<file path="src/rtl/alu_pkg.sv">
// Shared command encodings, status-register bit positions and FSM states
// for the handshaked EXE-stage ALU.
package alu_pkg;

  localparam logic [3:0] CMD_MOV = 4'b0001;
  localparam logic [3:0] CMD_MVN = 4'b1001;
  localparam logic [3:0] CMD_ADD = 4'b0010;
  localparam logic [3:0] CMD_ADC = 4'b0011;
  localparam logic [3:0] CMD_SUB = 4'b0100;
  localparam logic [3:0] CMD_SBC = 4'b0101;
  localparam logic [3:0] CMD_AND = 4'b0110;
  localparam logic [3:0] CMD_ORR = 4'b0111;
  localparam logic [3:0] CMD_EOR = 4'b1000;
  localparam logic [3:0] CMD_MUL = 4'b1010;

  localparam int SR_Z = 3;
  localparam int SR_C = 2;
  localparam int SR_N = 1;
  localparam int SR_V = 0;

  typedef enum logic [1:0] {
    IDLE     = 2'd0,
    MUL_BUSY = 2'd1,
    DONE     = 2'd2
  } state_t;

endpackage

</file>
<file path="src/rtl/alu_seq_if.sv">
// Command/result handshake bundle between the ID/EXE register and the ALU.
interface alu_seq_if #(
  parameter int WIDTH = 32
);
  logic             in_valid;
  logic             in_ready;
  logic [3:0]       alu_cmd;
  logic [WIDTH-1:0] val1;
  logic [WIDTH-1:0] val2;
  logic             c_in;
  logic             v_in;
  logic             out_valid;
  logic             out_ready;
  logic [WIDTH-1:0] alu_out;
  logic [3:0]       sr;

  modport master (
    output in_valid, alu_cmd, val1, val2, c_in, v_in, out_ready,
    input  in_ready, out_valid, alu_out, sr
  );

  modport slave (
    input  in_valid, alu_cmd, val1, val2, c_in, v_in, out_ready,
    output in_ready, out_valid, alu_out, sr
  );
endinterface

</file>
<file path="src/rtl/alu_seq_mul.sv">
// Iterative shift-add multiplier: one multiplier bit per clock, exactly WIDTH
// iterations. done is raised during the final iteration with product valid.
module alu_seq_mul #(
  parameter int WIDTH = 32
) (
  input  logic             clk,
  input  logic             rst_n,
  input  logic             start,
  input  logic [WIDTH-1:0] a,
  input  logic [WIDTH-1:0] b,
  output logic             done,
  output logic [WIDTH-1:0] product
);
  localparam int CW = $clog2(WIDTH) + 1;
  localparam logic [CW-1:0] CNT_LAST = CW'(WIDTH - 1);
  localparam logic [CW-1:0] CNT_FULL = CW'(WIDTH);

  logic [WIDTH-1:0] mcand_reg, mplier_reg, acc_reg, acc_next;
  logic [CW-1:0]    cnt_reg;
  logic             busy_reg;

  assign acc_next = acc_reg + (mplier_reg[0] ? mcand_reg : '0);
  // Handing out acc_next lets the caller capture the result on the last iteration edge.
  assign done     = busy_reg & (cnt_reg == CNT_LAST);
  assign product  = acc_next;

  always_ff @(posedge clk or negedge rst_n) begin
    if (!rst_n) begin
      mcand_reg  <= '0;
      mplier_reg <= '0;
      acc_reg    <= '0;
      cnt_reg    <= '0;
      busy_reg   <= 1'b0;
    end else if (start) begin
      mcand_reg  <= a;
      mplier_reg <= b;
      acc_reg    <= '0;
      cnt_reg    <= '0;
      busy_reg   <= 1'b1;
    end else if (busy_reg) begin
      acc_reg    <= acc_next;
      mcand_reg  <= mcand_reg << 1;
      mplier_reg <= mplier_reg >> 1;
      if (cnt_reg != CNT_FULL) cnt_reg <= cnt_reg + 1'b1;
      if (done) busy_reg <= 1'b0;
    end
  end
endmodule

</file>
<file path="src/rtl/alu_seq.sv">
// Handshaked EXE-stage ALU: single-cycle command set plus optional iterative
// MUL, with registered result and {Z,C,N,V} status. One operation in flight.
module alu_seq
  import alu_pkg::*;
#(
  parameter int WIDTH  = 32,
  parameter bit MUL_EN = 1'b1
) (
  input logic       clk,
  input logic       rst_n,
  alu_seq_if.slave  bus
);
  state_t           state_reg, state_next;
  logic [WIDTH-1:0] alu_out_reg, alu_out_next;
  logic [3:0]       sr_reg, sr_next;
  logic             c_hold_reg, v_hold_reg;
  logic             accept, is_mul, mul_start, mul_done;
  logic [WIDTH-1:0] mul_product;
  logic [WIDTH-1:0] b_eff, res;
  logic [WIDTH:0]   sum;
  logic             cin, c_flag, v_flag;

  function automatic logic [3:0] pack_sr(input logic [WIDTH-1:0] r, input logic c, input logic v);
    logic [3:0] s;
    s       = '0;
    s[SR_Z] = (r == '0);
    s[SR_C] = c;
    s[SR_N] = r[WIDTH-1];
    s[SR_V] = v;
    return s;
  endfunction

  assign bus.in_ready  = (state_reg == IDLE) | ((state_reg == DONE) & bus.out_ready);
  assign bus.out_valid = (state_reg == DONE);
  assign bus.alu_out   = alu_out_reg;
  assign bus.sr        = sr_reg;
  assign accept        = bus.in_valid & bus.in_ready;
  assign is_mul        = MUL_EN && (bus.alu_cmd == CMD_MUL);

  // Subtraction shares the adder as val1 + ~val2 + cin, so C is NOT borrow.
  always_comb begin
    b_eff  = bus.val2;
    cin    = 1'b0;
    case (bus.alu_cmd)
      CMD_ADC: cin = bus.c_in;
      CMD_SUB: begin b_eff = ~bus.val2; cin = 1'b1;     end
      CMD_SBC: begin b_eff = ~bus.val2; cin = bus.c_in; end
      default: ;
    endcase
    sum    = {1'b0, bus.val1} + {1'b0, b_eff} + {{WIDTH{1'b0}}, cin};
    res    = '0;
    c_flag = bus.c_in;
    v_flag = bus.v_in;
    case (bus.alu_cmd)
      CMD_MOV: res = bus.val2;
      CMD_MVN: res = ~bus.val2;
      CMD_ADD, CMD_ADC: begin
        res    = sum[WIDTH-1:0];
        c_flag = sum[WIDTH];
        v_flag = ~(bus.val1[WIDTH-1] ^ bus.val2[WIDTH-1]) & (sum[WIDTH-1] ^ bus.val1[WIDTH-1]);
      end
      CMD_SUB, CMD_SBC: begin
        res    = sum[WIDTH-1:0];
        c_flag = sum[WIDTH];
        v_flag = (bus.val1[WIDTH-1] ^ bus.val2[WIDTH-1]) & (sum[WIDTH-1] ^ bus.val1[WIDTH-1]);
      end
      CMD_AND: res = bus.val1 & bus.val2;
      CMD_ORR: res = bus.val1 | bus.val2;
      CMD_EOR: res = bus.val1 ^ bus.val2;
      default: res = '0;
    endcase
  end

  always_comb begin
    state_next   = state_reg;
    alu_out_next = alu_out_reg;
    sr_next      = sr_reg;
    mul_start    = 1'b0;
    case (state_reg)
      IDLE, DONE: begin
        if (accept) begin
          if (is_mul) begin
            state_next = MUL_BUSY;
            mul_start  = 1'b1;
          end else begin
            state_next   = DONE;
            alu_out_next = res;
            sr_next      = pack_sr(res, c_flag, v_flag);
          end
        end else if ((state_reg == DONE) && bus.out_ready) begin
          state_next = IDLE;
        end
      end
      MUL_BUSY: begin
        if (mul_done) begin
          state_next   = DONE;
          alu_out_next = mul_product;
          sr_next      = pack_sr(mul_product, c_hold_reg, v_hold_reg);
        end
      end
      default: state_next = IDLE;
    endcase
  end

  always_ff @(posedge clk or negedge rst_n) begin
    if (!rst_n) begin
      state_reg   <= IDLE;
      alu_out_reg <= '0;
      sr_reg      <= 4'b0000;
      c_hold_reg  <= 1'b0;
      v_hold_reg  <= 1'b0;
    end else begin
      state_reg   <= state_next;
      alu_out_reg <= alu_out_next;
      sr_reg      <= sr_next;
      // MUL preserves the flags seen at acceptance, not those present at completion.
      if (mul_start) begin
        c_hold_reg <= bus.c_in;
        v_hold_reg <= bus.v_in;
      end
    end
  end

  generate
    if (MUL_EN) begin : g_mul
      alu_seq_mul #(.WIDTH(WIDTH)) u_mul (
        .clk     (clk),
        .rst_n   (rst_n),
        .start   (mul_start),
        .a       (bus.val1),
        .b       (bus.val2),
        .done    (mul_done),
        .product (mul_product)
      );
    end else begin : g_no_mul
      assign mul_done    = 1'b0;
      assign mul_product = '0;
    end
  endgenerate
endmodule

</file>
<file path="src/flat_wrapper.sv">
// flat-port wrapper written by rule: the top's interface ports become plain ports
module alu_seq_flat import alu_pkg::*;
#(
  parameter int WIDTH  = 32,
  parameter bit MUL_EN = 1'b1
)
  (clk, rst_n, bus_in_valid, bus_alu_cmd, bus_val1, bus_val2, bus_c_in, bus_v_in, bus_out_ready, bus_in_ready, bus_out_valid, bus_alu_out, bus_sr);
  alu_seq_if #(.WIDTH(WIDTH)) bus_i ();
  input logic clk;
  input logic rst_n;
  input wire logic [$bits(bus_i.in_valid)-1:0] bus_in_valid;
  input wire logic [$bits(bus_i.alu_cmd)-1:0] bus_alu_cmd;
  input wire logic [$bits(bus_i.val1)-1:0] bus_val1;
  input wire logic [$bits(bus_i.val2)-1:0] bus_val2;
  input wire logic [$bits(bus_i.c_in)-1:0] bus_c_in;
  input wire logic [$bits(bus_i.v_in)-1:0] bus_v_in;
  input wire logic [$bits(bus_i.out_ready)-1:0] bus_out_ready;
  output wire logic [$bits(bus_i.in_ready)-1:0] bus_in_ready;
  output wire logic [$bits(bus_i.out_valid)-1:0] bus_out_valid;
  output wire logic [$bits(bus_i.alu_out)-1:0] bus_alu_out;
  output wire logic [$bits(bus_i.sr)-1:0] bus_sr;
  assign bus_i.in_valid = bus_in_valid;
  assign bus_i.alu_cmd = bus_alu_cmd;
  assign bus_i.val1 = bus_val1;
  assign bus_i.val2 = bus_val2;
  assign bus_i.c_in = bus_c_in;
  assign bus_i.v_in = bus_v_in;
  assign bus_i.out_ready = bus_out_ready;
  assign bus_in_ready = bus_i.in_ready;
  assign bus_out_valid = bus_i.out_valid;
  assign bus_alu_out = bus_i.alu_out;
  assign bus_sr = bus_i.sr;
  alu_seq #(.WIDTH(WIDTH), .MUL_EN(MUL_EN)) u_core (.clk(clk), .rst_n(rst_n), .bus(bus_i));
endmodule
</file>
<file path="config.mk">
export PLATFORM = ihp-sg13g2
export DESIGN_NAME = alu_seq_flat
export DESIGN_NICKNAME = d
export VERILOG_FILES = /design/src/rtl/alu_pkg.sv /design/src/rtl/alu_seq_if.sv /design/src/rtl/alu_seq_mul.sv /design/src/rtl/alu_seq.sv /design/src/flat_wrapper.sv
export SDC_FILE = /design/constraint.sdc
export NUM_CORES = 1
export LEC_CHECK = 0
export ABC_AREA = 0
export BUFFER_PORTS_ARGS = -buffer_cell sg13g2_buf_2
export CORE_ASPECT_RATIO = 0.9
export CORE_MARGIN = 25
export CORE_UTILIZATION = 30
export DETAILED_ROUTE_END_ITERATION = 6
export HOLD_SLACK_MARGIN = 0.08
export SYNTH_ARGS = -nofsm -noshare
export SYNTH_HDL_FRONTEND = slang
export SYNTH_SLANG_ARGS = --single-unit
</file>
<file path="constraint.sdc">
create_clock -name clk -period 3.3 [get_ports clk]
set_input_delay 0.165 -clock clk [delete_from_list [all_inputs] [get_ports clk]]
set_output_delay 0.165 -clock clk [all_outputs]
set_load 0.01 [all_outputs]
</file>
<file path="ihp-sg13g2_excerpts/config.mk">
# Some lines of ihp-sg13g2/config.mk
# A value set with ?= is a default, which the design's own settings replace.
export DONT_USE_CELLS += \
sg13g2_lgcp_1 \
sg13g2_sighold \
sg13g2_slgcp_1 \
sg13g2_dfrbp_2
export IO_PLACER_V ?= Metal2
export IO_PLACER_H ?= Metal3
export CORE_MARGIN ?= 17.5
export PLACE_DENSITY ?= 0.65
export MIN_ROUTING_LAYER    ?= Metal2
export MAX_ROUTING_LAYER    ?= Metal5
</file>
<file path="ihp-sg13g2_excerpts/tech.lef">
# Some lines of ihp-sg13g2/lef/sg13g2_tech.lef
LAYER Metal2
  TYPE ROUTING ;
  DIRECTION VERTICAL ;
  PITCH 0.48 ;
  WIDTH 0.20 ;
END Metal2
LAYER Metal3
  TYPE ROUTING ;
  DIRECTION HORIZONTAL ;
  PITCH 0.42 ;
  WIDTH 0.20 ;
END Metal3
LAYER Metal4
  TYPE ROUTING ;
  DIRECTION VERTICAL ;
  PITCH 0.48 ;
  WIDTH 0.20 ;
END Metal4
LAYER Metal5
  TYPE ROUTING ;
  DIRECTION HORIZONTAL ;
  PITCH 0.42 ;
  WIDTH 0.20 ;
END Metal5
# Some lines of ihp-sg13g2/lef/sg13g2_stdcell.lef
SITE CoreSite
  CLASS CORE ;
  SIZE 0.48 BY 3.78 ;
END CoreSite
</file>
<file path="ihp-sg13g2_excerpts/setRC.tcl">
# Some lines of ihp-sg13g2/setRC.tcl
# kohm/um and pF/um, for estimates until the routed wires are extracted.
set_layer_rc -layer Metal2 -resistance 2.53519E-03 -capacitance 1.69121E-04
set_layer_rc -layer Metal3 -resistance 1.54329E-03 -capacitance 1.82832E-04
set_layer_rc -layer Metal4 -resistance 6.31424E-04 -capacitance 1.66454E-04
set_layer_rc -layer Metal5 -resistance 6.84051E-04 -capacitance 8.57431E-05
set_wire_rc -signal -resistance 2.07259E-03 -capacitance 1.73072E-04
set_wire_rc -clock -resistance 2.48603E-03 -capacitance 1.44812E-04
</file>
<file path="ihp-sg13g2_excerpts/cells.lib">
/* An excerpt, not the whole library; the values are those that the flow read. It holds, for a
   selection of cell families, the type with the most total area after synthesis of run 1. Some
   cells of the worst setup path after synthesis of run 1 are included. Some of that path's arcs
   have their delay table, with only the index points near the path's slews and loads. Of an arc's
   conditions, only those that set its delay on the path are kept. Other cells, attributes and
   tables are omitted. */
/* ihp-sg13g2/lib/sg13g2_stdcell_typ_1p20V_25C.lib */
library (sg13g2_stdcell_typ_1p20V_25C) {
  delay_model : table_lookup;
  capacitive_load_unit (1,pf);
  leakage_power_unit : "1pW";
  time_unit : "1ns";
  voltage_unit : "1V";
  input_threshold_pct_fall : 50;
  input_threshold_pct_rise : 50;
  nom_temperature : 25;
  nom_voltage : 1.2;
  output_threshold_pct_fall : 50;
  output_threshold_pct_rise : 50;
  slew_lower_threshold_pct_fall : 20;
  slew_lower_threshold_pct_rise : 20;
  slew_upper_threshold_pct_fall : 80;
  slew_upper_threshold_pct_rise : 80;
  operating_conditions (sg13g2_stdcell_typ_1p20V_25C) {
    process : 1;
    temperature : 25;
    voltage : 1.2;
  }
  lu_table_template (TIMING_DELAY_7x7ds1) {
    variable_1 : input_net_transition;
    variable_2 : total_output_net_capacitance;
  }
  cell (sg13g2_a221oi_1) {
    area : 14.5152;
    pin (Y) {
      direction : "output";
      function : "!((A1*A2)+(B1*B2)+C1)";
      timing () {
        related_pin : "A2";
        timing_sense : negative_unate;
        timing_type : combinational;
        when : "(A1 * B1 * !B2 * !C1)";
        cell_rise (TIMING_DELAY_7x7ds1) {
          index_1 ("0.0186, 0.0966");
          index_2 ("0.001, 0.0234");
          values ( \
            "0.118621, 0.318279", \
            "0.148888, 0.349803" \
          );
        }
      }
    }
    pin (A1) {
      direction : "input";
      capacitance : 0.00296655;
      rise_capacitance : 0.00294125;
      fall_capacitance : 0.00299185;
    }
    pin (A2) {
      direction : "input";
      capacitance : 0.00300247;
      rise_capacitance : 0.00305076;
      fall_capacitance : 0.00295419;
    }
    pin (B1) {
      direction : "input";
      capacitance : 0.00292453;
      rise_capacitance : 0.00291621;
      fall_capacitance : 0.00293285;
    }
    pin (B2) {
      direction : "input";
      capacitance : 0.00302059;
      rise_capacitance : 0.00308525;
      fall_capacitance : 0.00295594;
    }
    pin (C1) {
      direction : "input";
      capacitance : 0.0028559;
      rise_capacitance : 0.00293337;
      fall_capacitance : 0.00277843;
    }
  }
  cell (sg13g2_and3_2) {
    area : 12.7008;
    pin (X) {
      direction : "output";
      function : "(A*B*C)";
      timing () {
        related_pin : "B";
        timing_sense : positive_unate;
        timing_type : combinational;
        cell_fall (TIMING_DELAY_7x7ds1) {
          index_1 ("0.0186, 0.0966, 0.174");
          index_2 ("0.001, 0.0468, 0.078");
          values ( \
            "0.078297, 0.144475, 0.180176", \
            "0.118345, 0.185315, 0.221206", \
            "0.146979, 0.216022, 0.252132" \
          );
        }
      }
    }
    pin (A) {
      direction : "input";
      capacitance : 0.00255446;
      rise_capacitance : 0.00255073;
      fall_capacitance : 0.00255819;
    }
    pin (B) {
      direction : "input";
      capacitance : 0.00252396;
      rise_capacitance : 0.00257083;
      fall_capacitance : 0.00247709;
    }
    pin (C) {
      direction : "input";
      capacitance : 0.00252784;
      rise_capacitance : 0.00258596;
      fall_capacitance : 0.00246972;
    }
  }
  cell (sg13g2_buf_1) {
    area : 7.2576;
    cell_leakage_power : 110.317;
    pin (X) {
      direction : "output";
      function : "A";
    }
    pin (A) {
      direction : "input";
      capacitance : 0.00226339;
      rise_capacitance : 0.00229273;
      fall_capacitance : 0.00223405;
    }
  }
  cell (sg13g2_buf_4) {
    area : 14.5152;
    pin (X) {
      direction : "output";
      function : "A";
      timing () {
        related_pin : "A";
        timing_sense : positive_unate;
        timing_type : combinational;
        cell_fall (TIMING_DELAY_7x7ds1) {
          index_1 ("0.0186, 0.0966");
          index_2 ("0.001, 0.0936");
          values ( \
            "0.0624446, 0.126646", \
            "0.0998451, 0.165055" \
          );
        }
      }
    }
    pin (A) {
      direction : "input";
      capacitance : 0.00370215;
      rise_capacitance : 0.0038592;
      fall_capacitance : 0.00354511;
    }
  }
  cell (sg13g2_dfrbpq_1) {
    area : 48.9888;
    cell_leakage_power : 510.516;
    pin (Q) {
      direction : "output";
      function : "IQ";
    }
    pin (CLK) {
      direction : "input";
      capacitance : 0.00276968;
      rise_capacitance : 0.00296935;
      fall_capacitance : 0.00253673;
    }
    pin (D) {
      direction : "input";
      capacitance : 0.00141962;
      rise_capacitance : 0.00140953;
      fall_capacitance : 0.00142972;
    }
    pin (RESET_B) {
      direction : "input";
      capacitance : 0.00508666;
      rise_capacitance : 0.00509659;
      fall_capacitance : 0.00507838;
    }
    ff (IQ,IQN) {
      clear : "RESET_B'";
      clocked_on : "CLK";
      next_state : "D";
    }
  }
  cell (sg13g2_nand2_1) {
    area : 7.2576;
    cell_leakage_power : 81.2456;
    pin (Y) {
      direction : "output";
      function : "!(A*B)";
    }
    pin (A) {
      direction : "input";
      capacitance : 0.00288593;
      rise_capacitance : 0.00292764;
      fall_capacitance : 0.00284422;
    }
    pin (B) {
      direction : "input";
      capacitance : 0.00297812;
      rise_capacitance : 0.00309603;
      fall_capacitance : 0.0028602;
    }
  }
  cell (sg13g2_nand4_1) {
    area : 10.8864;
    pin (Y) {
      direction : "output";
      function : "!(A*B*C*D)";
      timing () {
        related_pin : "A";
        timing_sense : negative_unate;
        timing_type : combinational;
        cell_rise (TIMING_DELAY_7x7ds1) {
          index_1 ("0.0186, 0.0966, 0.174");
          index_2 ("0.001, 0.0234, 0.039");
          values ( \
            "0.0272544, 0.0907524, 0.133989", \
            "0.0525253, 0.133998, 0.17854", \
            "0.0650716, 0.168484, 0.217994" \
          );
        }
      }
    }
    pin (A) {
      direction : "input";
      capacitance : 0.00287103;
      rise_capacitance : 0.00290247;
      fall_capacitance : 0.00283958;
    }
    pin (B) {
      direction : "input";
      capacitance : 0.00301034;
      rise_capacitance : 0.00310698;
      fall_capacitance : 0.00291369;
    }
    pin (C) {
      direction : "input";
      capacitance : 0.00302907;
      rise_capacitance : 0.00313842;
      fall_capacitance : 0.00291972;
    }
    pin (D) {
      direction : "input";
      capacitance : 0.00299934;
      rise_capacitance : 0.00312127;
      fall_capacitance : 0.00287742;
    }
  }
  cell (sg13g2_nor4_1) {
    area : 10.8864;
    pin (Y) {
      direction : "output";
      function : "!(A+B+C+D)";
      timing () {
        related_pin : "D";
        timing_sense : negative_unate;
        timing_type : combinational;
        cell_rise (TIMING_DELAY_7x7ds1) {
          index_1 ("0.0186, 0.0966");
          index_2 ("0.001, 0.0234");
          values ( \
            "0.0712824, 0.340684", \
            "0.0957404, 0.36616" \
          );
        }
      }
    }
    pin (A) {
      direction : "input";
      capacitance : 0.00298675;
      rise_capacitance : 0.0029524;
      fall_capacitance : 0.00302109;
    }
    pin (B) {
      direction : "input";
      capacitance : 0.003003;
      rise_capacitance : 0.00299387;
      fall_capacitance : 0.00301212;
    }
    pin (C) {
      direction : "input";
      capacitance : 0.00297233;
      rise_capacitance : 0.00298617;
      fall_capacitance : 0.00295848;
    }
    pin (D) {
      direction : "input";
      capacitance : 0.00283259;
      rise_capacitance : 0.00292446;
      fall_capacitance : 0.00274073;
    }
  }
  cell (sg13g2_o21ai_1) {
    area : 9.072;
    cell_leakage_power : 126.64;
    pin (Y) {
      direction : "output";
      function : "!((A1+A2)*B1)";
    }
    pin (A1) {
      direction : "input";
      capacitance : 0.00337155;
      rise_capacitance : 0.00346418;
      fall_capacitance : 0.00327892;
    }
    pin (A2) {
      direction : "input";
      capacitance : 0.0033406;
      rise_capacitance : 0.00352754;
      fall_capacitance : 0.00315366;
    }
    pin (B1) {
      direction : "input";
      capacitance : 0.00320963;
      rise_capacitance : 0.00329962;
      fall_capacitance : 0.00311964;
    }
  }
  cell (sg13g2_or4_1) {
    area : 14.5152;
    pin (X) {
      direction : "output";
      function : "(A+B+C+D)";
      timing () {
        related_pin : "A";
        timing_sense : positive_unate;
        timing_type : combinational;
        cell_fall (TIMING_DELAY_7x7ds1) {
          index_1 ("0.0966, 0.174, 0.3294");
          index_2 ("0.001, 0.0234, 0.039");
          values ( \
            "0.21251, 0.299456, 0.341238", \
            "0.231399, 0.318971, 0.360401", \
            "0.259576, 0.349301, 0.391453" \
          );
        }
      }
    }
    pin (A) {
      direction : "input";
      capacitance : 0.00258785;
      rise_capacitance : 0.00260102;
      fall_capacitance : 0.00257468;
    }
    pin (B) {
      direction : "input";
      capacitance : 0.00249715;
      rise_capacitance : 0.00253225;
      fall_capacitance : 0.00246206;
    }
    pin (C) {
      direction : "input";
      capacitance : 0.00246439;
      rise_capacitance : 0.00251537;
      fall_capacitance : 0.00241342;
    }
    pin (D) {
      direction : "input";
      capacitance : 0.00238229;
      rise_capacitance : 0.00248657;
      fall_capacitance : 0.00227801;
    }
  }
  cell (sg13g2_xnor2_1) {
    area : 14.5152;
    cell_leakage_power : 194.767;
    pin (Y) {
      direction : "output";
      function : "!(A^B)";
    }
    pin (A) {
      direction : "input";
      capacitance : 0.00562179;
      rise_capacitance : 0.00565498;
      fall_capacitance : 0.0055886;
    }
    pin (B) {
      direction : "input";
      capacitance : 0.00508831;
      rise_capacitance : 0.00510961;
      fall_capacitance : 0.00506701;
    }
  }
}
</file>
# Use of the excerpt's cells after synthesis of run 1

Cells by type:

| library cell     | number | area (µm²) |
|---|---|---|
| dfrbpq_1         | 142    | 6,956.4 |
| o21ai_1          | 293    | 2,658.1 |
| nand2_1          | 259    | 1,879.7 |
| buf_1            | 257    | 1,865.2 |
| xnor2_1          | 111    | 1,611.2 |
| a221oi_1         | 67     | 972.5 |
| nand4_1          | 31     | 337.5 |
| nor4_1           | 26     | 283.0 |
| buf_4            | 11     | 159.7 |
| or4_1            | 7      | 101.6 |
| and3_2           | 1      | 12.7 |
| other types (27) | 1,013  | 10,044.8 |
| total            | 2,218  | 26,882.5 |

# Worst setup path after synthesis of run 1, arc by arc

Ideal clock, no wire load.

Kind: input port to flip-flop
Input arrival: 0.1650 ns

Arc by arc:

| library cell | arc      | edge in and out | input slew (ns) | fanout | load (pF) | arc delay (ns) | output arrival (ns) |
|---|---|---|---|---|---|---|---|
| buf_8        | A to X   | fall to fall    | 0.0000          | 5      | 0.0162    | 0.0595         | 0.2245 |
| nand2b_2     | A_N to Y | fall to fall    | 0.0211          | 1      | 0.0084    | 0.1023         | 0.3268 |
| buf_8        | A to X   | fall to fall    | 0.0410          | 4      | 0.0260    | 0.0826         | 0.4094 |
| buf_16       | A to X   | fall to fall    | 0.0260          | 10     | 0.0437    | 0.0743         | 0.4837 |
| nor4_1       | D to Y   | fall to rise    | 0.0244          | 2      | 0.0060    | 0.1328         | 0.6165 |
| nor3_1       | A to Y   | rise to fall    | 0.1623          | 2      | 0.0058    | 0.0921         | 0.7086 |
| a221oi_1     | A2 to Y  | fall to rise    | 0.0604          | 1      | 0.0031    | 0.1535         | 0.8621 |
| a221oi_1     | B2 to Y  | rise to fall    | 0.1094          | 1      | 0.0026    | 0.0907         | 0.9528 |
| buf_2        | A to X   | fall to fall    | 0.0682          | 7      | 0.0222    | 0.1130         | 1.0657 |
| a21oi_1      | A1 to Y  | fall to rise    | 0.0475          | 1      | 0.0039    | 0.0736         | 1.1393 |
| buf_4        | A to X   | rise to rise    | 0.0630          | 10     | 0.0318    | 0.1200         | 1.2593 |
| a21oi_2      | A1 to Y  | rise to fall    | 0.0498          | 1      | 0.0036    | 0.0529         | 1.3122 |
| buf_4        | A to X   | fall to fall    | 0.0461          | 7      | 0.0227    | 0.0907         | 1.4030 |
| a221oi_1     | A2 to Y  | fall to rise    | 0.0330          | 3      | 0.0095    | 0.1997         | 1.6027 |
| o21ai_1      | A1 to Y  | rise to fall    | 0.1882          | 2      | 0.0060    | 0.1182         | 1.7208 |
| a221oi_1     | A2 to Y  | fall to rise    | 0.0733          | 3      | 0.0117    | 0.2355         | 1.9563 |
| a221oi_1     | A2 to Y  | rise to fall    | 0.2143          | 3      | 0.0084    | 0.1609         | 2.1173 |
| or4_1        | A to X   | fall to fall    | 0.1172          | 1      | 0.0025    | 0.2233         | 2.3406 |
| and3_2       | B to X   | fall to fall    | 0.0406          | 2      | 0.0058    | 0.0965         | 2.4371 |
| nand4_1      | A to Y   | fall to rise    | 0.0272          | 1      | 0.0058    | 0.0440         | 2.4811 |
| a21oi_2      | B1 to Y  | rise to fall    | 0.0510          | 1      | 0.0023    | 0.0300         | 2.5110 |
| or3_1        | C to X   | fall to fall    | 0.0469          | 1      | 0.0014    | 0.1245         | 2.6355 |

Arrival time: 2.6355 ns
Required time: 3.1787 ns
Setup slack: 0.5432 ns

==> results.py, run 1 <==
metrics = {
    "synth": {
        "synthCells": 2218,
        "synth_warnings": 1,
        "synth_area_per_cell_sq_um": 12.1,
        "yosysMostFrequentCell": "o21ai_1",
        "synth_common_cells": "o21ai_1 (293), nand2_1 (259), buf_1 (257)",
        "synth.ff_latch_count": 142,
        "synth_top_area_share_pct": 25.9,
        "yosysSeqAreaShare_pct": 25.9,
        "syn_nets": 2292,
        "synth_area_leaders": "dfrbpq_1 (26%), o21ai_1 (9.9%), nand2_1 (7.0%)",
        "synth_cell_type_count": 38,
        "synth_area_leader_cell": "dfrbpq_1",
        "ys.flop_type": "dfrbpq_1",
        "syn-cell-area_sq_um": 26900,
    },
    "detailed_routing": {
        "vias": 16766,
        "vias_per_cell": 6.87,
        "drt_first_pass_iters": 5,
        "ant_nets": 0,
        "drc": 0,
        "drt_iter0_drc": 1351,
        "routed_wl_mm": 74.0,
        "wl_per_cell_microns": 30.3,
    },
    "critical_path": {
        "worstPathMaxFanout": 7,
        "start_kind": "primary input",
        "crit_path_end_kind": "flip-flop",
        "crit_arrival_ns": 3.28,
        "crit_chain": "buf_2 -> nor2b_2 -> buf_4 -> buf_8 -> buf_1 -> nand3_1 -> a21oi_1 -> a221oi_1 -> buf_2 -> buf_1 -> and2_1 -> a221oi_1 -> buf_1 -> nor4_1 -> nor4_1 -> nand3_1 -> nor4_2 -> nand4_1 -> buf_2 -> nor4_1 -> nand4_1 -> a21oi_2 -> or3_1",
        "cp_slowest_cell": "a221oi_1",
        "slowest_delay_ns": 0.35,
        "worst-r2r-cell-count": 18,
        "cp_data_required_time_ns": 3.48,
        "critPathKind": "in2reg",
    },
    "place": {
        "dpl_cell_area_sq_um": 28000,
        "dpl_worst_slack_ns": -0.107,
        "place_inst": 2358,
        "hpwl_mm": 60.2,
        "place.gp.congestion": 0.520,
        "port_buffers": 111,
    },
    "die": {
        "nWellTaps": 0,
        "die_w_microns": 366,
        "die_y_microns": 334,
        "die_area_sq_um": 122000,
        "num_rows": 74,
        "core_area_sq_um": 88100,
        "initial_core_util_pct": 30.5,
        "num_io_pins": 112,
    },
    "sta": {
        "maxSlewViolCount": 0,
        "period_minus_slack_ns": 3.10,
        "setup_viol": 0,
        "drv_fanout": 1,
        "clock.fmax_mhz": 323,
        "fin_worst_skew_ns": 0.0124,
        "slew_headroom_pct": 77.7,
        "tightest_slew_ns": 0.560,
        "finalHoldViolCount": 0,
        "fin_crit_sh_pct": 94.0,
        "layout_setup_ws_ns": 0.199,
    },
    "cts": {
        "cts-buffers-inserted": 49,
        "clockRootBuffer": "buf_16",
        "htreeDepth": 5,
        "clkLatencyLatePin_ns": 0.30,
        "cts_tree": "done",
        "cts_max_path_buffers": 3,
        "cts.sinks": 142,
        "path_clk_slew_ns": 0.02,
    },
    "status": {
        "violations": "fanout limit",
        "status": "finished with violations",
    },
    "power_and_ir_drop": {
        "leakage_nw": 3760,
        "p_per_area_nw_per_um2": 312,
        "ir_worst_vdd_v": 0.00814,
    },
    "global_routing": {
        "grt_first_pass_wirelength_mm": 112,
        "track_usage_pct": 7.71,
        "grt_pass1_vias": 15968,
        "grt_max_degree": 17,
        "antenna_found_initial": 0,
        "overflow": 0,
    },
    "final_layout": {
        "fin_cells": 2440,
        "fin_nets": 2502,
        "ff_latch_area_sq_um": 6960,
        "diodes": 0,
        "fin_area_sq_um": 30600,
        "multi_input_area_sq_um": 17100,
        "final_util_pct": 34.7,
        "area_growth_pct": 13.6,
        "fillerInstances": 5812,
        "drive_above_1_share_pct": 9.10,
    },
    "flow_run": {
        "max_cap_violations": 0,
    },
    "worst_hold_path": {
        "min_path_cells": 3,
        "hold_class": "in2reg",
    },
}
critical path: cells and delay by family:
family / cells / cell delay, ns
AND/OR/NAND/NOR: 11 / 1.57
buffers and inverters: 8 / 0.87
AO/OA/AOI/OAI: 4 / 0.65
cell families (layout without fill, tap and decap cells):
logic type	after synthesis	after routing	share of synthesized area, %
buffers and inverters	371	593	10.6
muxes	65	65	4.39
DFF	142	142	25.9
and+or+nand+nor	889	889	28.7
AOI/OAI and AO/OA	606	606	22.6
xor gates and xnor gates	145	145	7.83
cell usage in the layout, fill, tap and decap left out, drive strengths merged, types with 65 or more instances in the layout:
| master | count |
|---|---|
| o21ai | 293 |
| buf | 496 |
| a21oi | 173 |
| dfrbpq | 142 |
| inv | 90 |
| mux2 | 65 |
| nor2 | 184 |
| xnor2 | 111 |
| and2 | 76 |
| nand2 | 260 |
| nand3 | 88 |
| a221oi | 67 |
power by group:
| group | internal (mW) | switching (mW) |
|---|---|---|
| clock | 2.16 | 0.767 |
| sequential | 3.20 | 0.464 |
| combinational | 1.27 | 1.68 |
final timing paths:
| kind | from | to | slack (ns) |
|---|---|---|---|
| setup / recovery | bus_alu_cmd[2] | u_core.bus.sr[3]$_DFFE_PN0P_ | 0.20 |
| hold / removal | bus_val2[18] | u_core.g_mul.u_mul.mplier_reg[18]$_DFFE_PN0P_ | 0.10 |
| setup reg to reg | u_core.g_mul.u_mul.acc_reg[3]$_DFFE_PN0P_ | u_core.bus.sr[3]$_DFFE_PN0P_ | 0.25 |
| hold reg to reg | u_core.bus.alu_out[25]$_DFFE_PN0P_ | u_core.bus.alu_out[25]$_DFFE_PN0P_ | 0.28 |
| max in group asynchronous | rst_n | u_core.g_mul.u_mul.mplier_reg[14]$_DFFE_PN0P_ | 1.80 |
| min in group asynchronous | rst_n | u_core.g_mul.u_mul.acc_reg[4]$_DFFE_PN0P_ | 0.53 |
through the flow:
| step | TNS, ns | hold slack, ns | power [mW] |
|---|---|---|---|
| 2_1_floorplan | 0 | 0.262 | 5.72 |
| 6_report | 0 | 0.104 | 9.54 |
| 3_5_place_dp | -0.107 | 0.278 | 6.51 |
| 3_3_place_gp | 0 | 0.275 | 6.42 |
| 4_1_cts | 0 | 0.0827 | 9.46 |
| 5_1_grt | -0.00125 | 0.107 | 9.99 |
cell type report:
cell class,instances,area share (%)
multi-input combinational,1705,56.1
sequential,142,22.8
timing repair buffer,454,12.2
clock buffer,49,7.27
inverter,76,1.37
clock inverter,14,0.249
per-layer routing:
layer | track usage [%] | vias to the layer above | routed length (microns) | part of all wire [%]
Metal1 | - | 8119 | - | -
Metal2 | 19.3 | 7848 | 37300 | 50
Metal3 | 11.7 | 796 | 31000 | 42
Metal4 | 0.697 | 3 | 5660 | 7.7
Metal5 | 0 | - | 6 | 0.0081
what timing repair did:
item / 4_1_cts / 5_1_grt
endpoints found under the setup margin: 0 / 2
resized for setup: 0 / 11
endpoints found under the hold margin: 7 / 0
setup buffers: 0 / 12
hold buffers: 7 / 0
No activity file was read; power rests on OpenSTA's default activity.
==> inputs of run 2 (changes only) <==
--- a/config.mk
+++ b/config.mk
@@ -9,9 +9,11 @@
 export BUFFER_PORTS_ARGS = -buffer_cell sg13g2_buf_2
 export CORE_ASPECT_RATIO = 0.9
 export CORE_MARGIN = 25
-export CORE_UTILIZATION = 30
+export CORE_UTILIZATION = 50
 export DETAILED_ROUTE_END_ITERATION = 6
 export HOLD_SLACK_MARGIN = 0.08
+export PLACE_DENSITY = 0.68
 export SYNTH_ARGS = -nofsm -noshare
 export SYNTH_HDL_FRONTEND = slang
+export SYNTH_HIERARCHICAL = 1
 export SYNTH_SLANG_ARGS = --single-unit
==> results.py, run 2 <==
metrics = {
    "status": {
        "status": "finished with violations",
        "violations": "fanout limit",
    },
    "synth": {
        "syn_nets": 2468,
        "synth_cell_type_count": 39,
        "syn-cell-area_sq_um": 28400,
        "synth_area_leaders": "dfrbpq_1 (25%), o21ai_1 (11%), a21oi_1 (8.1%)",
        "synth_top_area_share_pct": 24.5,
        "synth_warnings": 5,
        "yosysMostFrequentCell": "o21ai_1",
        "ys.flop_type": "dfrbpq_1",
        "synth_area_leader_cell": "dfrbpq_1",
        "synth_common_cells": "o21ai_1 (343), nand2_1 (269), a21oi_1 (252)",
        "synth.ff_latch_count": 142,
        "synthCells": 2394,
        "synth_area_per_cell_sq_um": 11.8,
        "yosysSeqAreaShare_pct": 24.5,
    },
    "final_layout": {
        "mostFrequentLayoutCells": "o21ai_1 (343), buf_1 (316), nand2_1 (269)",
        "drive_above_1_share_pct": 7.91,
        "fin_nets": 2742,
        "fin_area_sq_um": 31600,
        "fillerInstances": 3309,
        "multi_input_area_sq_um": 18800,
        "area_growth_pct": 11.5,
        "final_common_cell": "o21ai_1",
        "ff_latch_area_sq_um": 6960,
        "final_util_pct": 56.6,
        "diodes": 0,
    },
    "sta": {
        "clock.fmax_mhz": 315,
        "setup_viol": 0,
        "period_minus_slack_ns": 3.17,
        "maxSlewViolCount": 0,
        "slew_headroom_pct": 73.3,
        "tightest_slew_ns": 0.671,
        "finalHoldViolCount": 0,
        "drv_fanout": 1,
        "hold_ws_ns": 0.137,
        "fin_worst_skew_ns": 0.0134,
        "fin_crit_sh_pct": 96.1,
    },
    "die": {
        "die_w_microns": 301,
        "num_rows": 59,
        "num_io_pins": 112,
        "initial_core_util_pct": 50.7,
        "die_y_microns": 276,
        "die_area_sq_um": 83000,
        "nWellTaps": 0,
        "core_area_sq_um": 55900,
    },
    "cts": {
        "cts-buffers-inserted": 49,
        "clockRootBuffer": "buf_8",
        "clkLatencyLatePin_ns": 0.38,
        "path_clk_slew_ns": 0.03,
        "cts.sinks": 142,
        "cts_max_path_buffers": 3,
        "cts_tree": "done",
        "htreeDepth": 5,
    },
    "global_routing": {
        "overflow": 0,
        "antenna_found_initial": 0,
        "track_usage_pct": 11.4,
        "grt_pass1_vias": 17160,
        "grt_max_degree": 17,
        "grt_first_pass_wirelength_mm": 113,
    },
    "detailed_routing": {
        "wl_metal4_mm": 3.73,
        "dr_wl_metal3_mm": 35.4,
        "vias_per_cell": 6.66,
        "metal2_length_mm": 34.1,
        "drc": 0,
        "routed_wl_mm": 73.4,
        "drt_first_pass_iters": 5,
        "wl_per_cell_microns": 27.4,
        "drt_iter0_drc": 1009,
        "vias": 17842,
        "ant_nets": 0,
    },
    "critical_path": {
        "critPathKind": "in2reg",
        "start_kind": "primary input",
        "crit_arrival_ns": 3.42,
        "crit_chain": "dlygate4sd3_1 -> buf_2 -> inv_1 -> a21oi_1 -> o21ai_1 -> nand4_1 -> or4_1 -> a221oi_1 -> buf_2 -> a221oi_1 -> or4_1 -> a22oi_1 -> buf_1 -> nor2_1 -> a221oi_1 -> xnor2_1 -> a21oi_1 -> nand3_1 -> or4_1 -> nor4_1 -> nand4_1 -> o21ai_1",
        "worstPathMaxFanout": 5,
        "cp_slowest_cell": "dlygate4sd3_1",
        "slowest_delay_ns": 0.36,
        "crit_path_end_kind": "flip-flop",
        "cp_data_required_time_ns": 3.55,
    },
    "power_and_ir_drop": {
        "power_mw": 9.24,
        "ir_worst_vdd_v": 0.00747,
        "leakage_nw": 1670,
        "p_per_area_nw_per_um2": 292,
    },
    "place": {
        "hpwl_mm": 60.1,
        "place.gp.congestion": 0.516,
        "dpl_cell_area_sq_um": 29600,
        "port_buffers": 111,
    },
    "worst_hold_path": {
        "hold_class": "in2reg",
    },
    "flow_run": {
        "max_cap_violations": 0,
    },
}
==> run 2: cell count changes in the layout (fill, tap and decap cells not counted), sizes merged, moves of 16 or more <==
cell and delta:
a21oi +82, a221oi -23, and2 +16, mux2 -35
nand3 +41, nor2 +20, nor2b +25, o21ai +50
==> run 2: critical path: cells and delay by family <==
family | cells | cell delay [ns]
and+or+nand+nor | 8 | 1.28
AOI/OAI and AO/OA | 8 | 0.95
buffers and inverters | 5 | 0.92
xor gates and xnor gates | 1 | 0.12
==> run 2: path summary, 6_finish.rpt <==
check | from | end | cells after the start | slack (ns)
hold / removal | bus_val2[3] | u_core/g_mul.u_mul/mplier_reg[3]$_DFFE_PN0P_ | 4 | 0.14
max in group asynchronous | rst_n | u_core/g_mul.u_mul/mcand_reg[1]$_DFFE_PN0P_ | 6 | 1.95
setup / recovery | bus_val2[13] | u_core/bus.sr[3]$_DFFE_PN0P_ | 22 | 0.13
min in group asynchronous | rst_n | u_core/bus.alu_out[15]$_DFFE_PN0P_ | 2 | 0.42
setup reg to reg | u_core/g_mul.u_mul/mplier_reg[0]$_DFFE_PN0P_ | u_core/bus.sr[3]$_DFFE_PN0P_ | 17 | 0.24
hold reg to reg | u_core/bus.alu_out[3]$_DFFE_PN0P_ | u_core/bus.alu_out[3]$_DFFE_PN0P_ | 2 | 0.28
==> run 2: area by class of cell <==
cell class              instances  area share (%)
clock buffers                  49            4.76
clock inverters                14           0.241
inverters                      70            1.23
multi-input cells            1931            59.4
flip-flops and latches        142            22.0
repair buffers                474            12.4
==> run 2: logic make-up after synthesis <==
logic type,Yosys count,share of synthesized area [%]
muxes,30,1.92
buffers and inverters,321,9.34
DFF,142,24.5
and+or+nand+nor,1015,31.0
AOI/OAI and AO/OA,716,24.5
xor gates and xnor gates,170,8.70
==> run 2: stage by stage <==
step	TNS [ns]	setup slack, ns	instances
after floorplan	0	0.427	2394
after CTS	0	0.173	2675
final	0	0.129	2680
after global routing	-0.0106	-0.0106	2680
after global placement	-0.0527	-0.0527	2592
after detailed placement	-0.235	-0.0856	2592
==> run 2: layer usage <==
layer   global-route usage (%)  part of all wire, %  up-vias
Metal3                    20.0                   48      663
Metal4                   0.365                  5.1       20
Metal2                    25.7                   46     8272
Metal1                       -                    -     8887
Metal5                  0.0209                 0.23        -
==> run 2: what timing repair did <==
action | CTS | global route
setup endpoints to repair | 0 | 5
resized for setup | 0 | 2
hold endpoints to repair | 23 | 0
hold buffers | 20 | 0
setup buffers | 0 | 5
==> run 2: power by group <==
part | switching, mW | total [mW] | internal, mW
clock | 0.663 | 2.11 | 1.45
sequential | 0.431 | 3.65 | 3.22
combinational | 2.10 | 3.47 | 1.37
total | 3.20 | 9.24 | 6.04
